--- src/rtl/ram_bridge.sv ---
// Bridges the top-level flat RAM bus to a req/ack 16-bit word memory port, splitting misaligned words.
// Optional ROM write protection is enabled by defining RAM_BRIDGE_WRPROT_EN.
module ram_bridge #(
  parameter int unsigned TIMEOUT  = 64,
  parameter logic [19:0] ROM_BASE = 20'hE0000
) (
  input  logic        FCLK,
  input  logic        RESETL,
  input  logic [19:0] ABus,
  input  logic        Write,
  input  logic        Word,
  input  logic [15:0] WrData,
  output logic [15:0] RdData,
  output logic        Busy,
  output logic        TimeoutP,
  output logic        MemReq,
  input  logic        MemAck,
  output logic [18:0] MemAddr,
  output logic        MemWE,
  output logic [1:0]  MemBE,
  output logic [15:0] MemWData,
  input  logic [15:0] MemRData
);

  localparam int CNT_W = $clog2(TIMEOUT);
  localparam logic [CNT_W-1:0] CNT_LAST = CNT_W'(TIMEOUT - 1);

  typedef enum logic [2:0] {S_IDLE, S_PH1, S_PH2, S_DONE, S_ABORT} state_e;

  state_e             state_q, state_d;
  logic [37:0]        last_q, last_d;
  logic               lastValid_q, lastValid_d;
  logic [CNT_W-1:0]   cnt_q, cnt_d;
  logic [15:0]        rdBuf_q, rdBuf_d;
  logic [15:0]        rdData_q, rdData_d;

  logic [37:0] busTuple;
  logic [19:0] addrQ;
  logic        writeQ, wordQ, misaligned, startAcc;
  logic [15:0] wdataQ;
  logic [19:0] phByteAddr;
  logic        inRom, wrProt;

  // The latched "last" tuple doubles as the descriptor of the access in flight.
  assign busTuple   = {ABus, Write, Word, WrData & {16{Write}}};
  assign addrQ      = last_q[37:18];
  assign writeQ     = last_q[17];
  assign wordQ      = last_q[16];
  assign wdataQ     = last_q[15:0];
  assign misaligned = wordQ & addrQ[0];
  assign startAcc   = !lastValid_q || (busTuple != last_q);

  assign phByteAddr = (state_q == S_PH2) ? {addrQ[19:1] + 19'd1, 1'b0} : addrQ;
  assign inRom      = (phByteAddr >= ROM_BASE);
`ifdef RAM_BRIDGE_WRPROT_EN
  assign wrProt = writeQ & inRom;
`else
  assign wrProt = 1'b0 & inRom;
`endif

  assign Busy     = (state_q != S_IDLE);
  assign TimeoutP = (state_q == S_ABORT);
  assign RdData   = rdData_q;

  always_ff @(posedge FCLK or negedge RESETL) begin
    if (!RESETL) begin
      state_q     <= S_IDLE;
      last_q      <= '0;
      lastValid_q <= 1'b0;
      cnt_q       <= '0;
      rdBuf_q     <= '0;
      rdData_q    <= '0;
    end else begin
      state_q     <= state_d;
      last_q      <= last_d;
      lastValid_q <= lastValid_d;
      cnt_q       <= cnt_d;
      rdBuf_q     <= rdBuf_d;
      rdData_q    <= rdData_d;
    end
  end

  always_comb begin
    state_d     = state_q;
    last_d      = last_q;
    lastValid_d = lastValid_q;
    cnt_d       = '0;
    rdBuf_d     = rdBuf_q;
    rdData_d    = rdData_q;
    unique case (state_q)
      S_IDLE: begin
        if (startAcc) begin
          state_d     = S_PH1;
          last_d      = busTuple;
          lastValid_d = 1'b1;
        end
      end
      S_PH1: begin
        if (MemAck) begin
          if (!wordQ)
            rdBuf_d = {8'h00, addrQ[0] ? MemRData[15:8] : MemRData[7:0]};
          else if (!addrQ[0])
            rdBuf_d = MemRData;
          else
            rdBuf_d = {rdBuf_q[15:8], MemRData[15:8]};
          state_d = misaligned ? S_PH2 : S_DONE;
        end else if (cnt_q == CNT_LAST) begin
          state_d = S_ABORT;
        end else begin
          cnt_d = cnt_q + CNT_W'(1);
        end
      end
      S_PH2: begin
        // Ack wins over timeout when both land in the final wait cycle.
        if (MemAck) begin
          rdBuf_d = {MemRData[7:0], rdBuf_q[7:0]};
          state_d = S_DONE;
        end else if (cnt_q == CNT_LAST) begin
          state_d = S_ABORT;
        end else begin
          cnt_d = cnt_q + CNT_W'(1);
        end
      end
      S_DONE: begin
        if (!writeQ) rdData_d = rdBuf_q;
        state_d = S_IDLE;
      end
      S_ABORT: begin
        if (!writeQ) rdData_d = 16'hFFFF;
        state_d = S_IDLE;
      end
      default: state_d = S_IDLE;
    endcase
  end

  always_comb begin
    MemReq   = 1'b0;
    MemAddr  = '0;
    MemWE    = 1'b0;
    MemBE    = 2'b00;
    MemWData = '0;
    if (state_q == S_PH1 || state_q == S_PH2) begin
      MemReq  = 1'b1;
      MemAddr = addrQ[19:1];
      if (state_q == S_PH2) begin
        MemAddr  = addrQ[19:1] + 19'd1;
        MemBE    = 2'b01;
        MemWData = {8'h00, wdataQ[15:8]};
      end else if (wordQ && !addrQ[0]) begin
        MemBE    = 2'b11;
        MemWData = wdataQ;
      end else if (addrQ[0]) begin
        MemBE    = 2'b10;
        MemWData = {wdataQ[7:0], 8'h00};
      end else begin
        MemBE    = 2'b01;
        MemWData = {8'h00, wdataQ[7:0]};
      end
      MemWE = writeQ;
      if (wrProt) begin
        MemWE = 1'b0;
        MemBE = 2'b00;
      end
    end
  end

endmodule

--- config.mk ---
export PLATFORM = ihp-sg13g2
export DESIGN_NAME = ram_bridge
export DESIGN_NICKNAME = d
export VERILOG_FILES = /design/src/rtl/ram_bridge.sv
export SDC_FILE = /design/constraint.sdc
export NUM_CORES = 1
export LEC_CHECK = 0
export BUFFER_PORTS_ARGS = -buffer_cell sg13g2_buf_4
export CORE_MARGIN = 35
export CORE_UTILIZATION = 60
export DETAILED_ROUTE_END_ITERATION = 10
export PLACE_DENSITY = 0.95
export SYNTH_ARGS = -nofsm -noshare
export SYNTH_HDL_FRONTEND = slang
export SYNTH_SLANG_ARGS = --single-unit
--- constraint.sdc ---
create_clock -name FCLK -period 3.1 [get_ports FCLK]
set_input_delay 0.155 -clock FCLK [delete_from_list [all_inputs] [get_ports FCLK]]
set_output_delay 0.155 -clock FCLK [all_outputs]
set_load 0.05 [all_outputs]
==> impl_metrics.csv <==
group,metric,value,unit
run,drv_cap,0,
timing,max-slew-margin-rel,85.0,%
worst_hold_path,hold_class,"input pin to register",
grt,gr-total-overflow,0,
clock_tree,clockBufferDepth,2,
finish,multi_input_area,0.00398,mm2
timing,rsz0062_at_grt,"no",
route,vias,4396,
logic_synthesis,synth_cell_types,31,
floorplan,fp.dieW,191,um
timing,setup-tns-final,0,ps
grt,grt_pass1_wl,31300,um
logic_synthesis,synth_nets,583,
run_status,outcome,"finished, violations left",
finish,fill_cells,548,
worst_setup_path,crit_type,"input pin to register",
finish,final_area,0.0108,mm2
grt,grt_max_degree,17,
floorplan,initial_core_util,62.2,%
grt,grt_usage,7.66,%
clock_tree,clock-sinks,80,
place,place.gp.congestion,0.553,
worst_setup_path,critPathCaptureType,"register",
worst_setup_path,arrival,2350,ps
route,drc,0,
clock_tree,cts_max_level,4,
timing,finalMaxSlewViolations,0,
timing,finalCritPeriodShare,68.8,%
finish,fin_nets,734,
finish,final_common_cell,"buf_4",
finish,final_cell_mix,"buf_4 (114), dfrbpq_1 (80), o21ai_1 (54)",
clock_tree,clock_tree.root_cell,"buf_4",
place,dpl_worst_slack,785,ps
power_and_ir_drop,ir_worst_vdd,0.00743,V
worst_setup_path,ff2ff_setup_slack,980,ps
finish,syn_to_final_growth,22.5,%
route,drt_iter0_markers,275,
timing,max_freq,0.469,GHz
clock_tree,cts_setup_buffers,0,
worst_setup_path,critPathTopFamily,"buffers and inverters",
route,postRouteWirelength,21600,um
timing,setup_slack,968,ps
power_and_ir_drop,p_leak,307,nW
power_and_ir_drop,p_per_area,489,mW/mm2
place,post_dp_cell_area,0.0101,mm2
floorplan,die_h,191,um
timing,drv_fanout,1,
worst_setup_path,cp_slowest_cell,"dlygate4sd3_1",
place,port_buffers,113,
worst_setup_path,crit_buf_inv,4,
grt,grt_pass1_vias,4208,
worst_setup_path,cp.required,3320,ps
route,drt-wirelength-per-cell,32.0,um
route,dr_wl_metal3,9000,um
route,metal2_length,11600,um
logic_synthesis,synth-seq-cells,80,
floorplan,rows,31,
worst_setup_path,slowest_delay,360,ps
clock_tree,worstSkewPairLatency,340,ps
clock_tree,cts_tree,"done",
floorplan,die-area,0.0365,mm2
route,final_antenna_net_count,0,
run_status,failed_checks,"fanout limit",
route,wl_metal4,1010,um
route,first_pass_iters,4,
worst_setup_path,start_kind,"input pin",
timing,finalCriticalPeriod,2130,ps
grt,antenna_found_initial,0,
finish,seq_area,0.00392,mm2
logic_synthesis,syn-cell-area,0.00878,mm2
logic_synthesis,synth_warnings,1,
timing,fin_skew,5.24,ps
worst_setup_path,path_cells,"dlygate4sd3_1 > buf_4 > xnor2_1 > nand4_1 > nor4_1 > nand4_1 > or4_1 > o21ai_1 > buf_2 > buf_1 > mux2_1",
place,dp_hpwl,17400,um
finish,antenna_cells,0,
logic_synthesis,synth-seq-area-share,44.6,%
finish,finish.utilization,76.2,%
floorplan,pin_count,114,
clock_tree,clkTransAtPathRegs,30,ps
timing,finalSetupViolCount,0,
floorplan,coreArea,0.0141,mm2
route,via_per_inst,6.51,
worst_setup_path,cp_max_fo,8,
finish,drive_gt1_share,20.1,%
floorplan,nWellTaps,0,
worst_setup_path,path_common_cell,"nand4_1",
clock_tree,cts_buffers,17,
timing,worst_slew_pin_slew,376,ps
logic_synthesis,syn_area_per_cell,16.7,um2
timing,hold_violations,0,
logic_synthesis,synthCells,526,
-- flip-flops by register name (all words and copies together) (netlist names) --
name,count
rdBuf_q,16
lastValid_q,1
cnt_q,6
RdData,16
state_q,3
last_q,38
-- repair_timing --
item,4_1_cts,5_1_grt
hold endpoints to repair,1,17
hold buffers,1,16
resized for setup,0,0
-- routing by layer --
metal   track usage, %  share of wire (%)  vias up
Metal1               -                  -     2146
Metal3            11.3                 42      196
Metal4           0.334                4.7        2
Metal2            20.0                 54     2052
Metal5               0              0.023        -
-- power breakdown --
part,switching (mW),internal [mW],total (mW)
Combinational,1.38,0.948,2.32
Sequential,0.306,1.98,2.29
Clock,0.264,0.389,0.653
Total,1.95,3.32,5.26
-- cell type report --
class	instances	share of cell area (%)
clock buffers	17	3.64
inverters	40	2.02
multi-input cells	363	37.0
flip-flops and latches	80	36.4
repair buffers	175	20.9
-- cell usage after synthesis, drive strengths merged --
master  number  share of area (%)
nand3       17                1.8
and3         2               0.29
dfrbpq      80                 45
nand3b       3               0.43
a21o        17                2.5
nand2b       4               0.41
a221oi       3               0.50
buf         43                7.6
nor4         6               0.99
and4         3               0.52
nor2b       12                1.2
o21ai       54                5.6
nor2        46                3.9
a21oi       22                2.3
a22oi       21                2.6
xor2        21                3.5
xnor2       25                4.1
nand4        8               0.99
inv         40                2.5
and2        21                2.2
nor3        11                1.1
mux2        39                8.1
nand2       27                2.2
or4          1               0.17
-- through the flow --
stage | power [mW] | hold slack, ps | instances
2_1_floorplan | 3.97 | 252 | 526
3_3_place_gp | 4.49 | 279 | 641
3_5_place_dp | 4.59 | 292 | 641
4_1_cts | 5.25 | 4.18 | 659
5_1_grt | 5.50 | 1.72 | 675
6_report | 5.26 | 19.3 | 675
-- worst paths after layout --
| kind | startpoint | to | cells past startpoint |
|---|---|---|---|
| setup / recovery | ABus[5] | last_q[22]$_DFFE_PN0P_ | 11 |
| hold / removal | ABus[9] | last_q[27]$_DFFE_PN0P_ | 2 |
| setup reg to reg | last_q[26]$_DFFE_PN0P_ | last_q[22]$_DFFE_PN0P_ | 9 |
| hold reg to reg | RdData[15]$_DFFE_PN0P_ | RdData[15]$_DFFE_PN0P_ | 2 |
| max in group asynchronous | RESETL | RdData[1]$_DFFE_PN0P_ | 6 |
| min in group asynchronous | RESETL | last_q[17]$_DFFE_PN0P_ | 2 |
-- cells by family (layout without fill, tap and decap cells) --
family	Yosys count	in the layout	share of synthesized area, %
xor+xnor	46	46	7.61
mux	39	39	8.06
compound gates	117	117	13.4
flops	80	80	44.6
simple gates	161	161	16.2
buf+inv	83	232	10.1
Power figures use the tool's default switching activity.
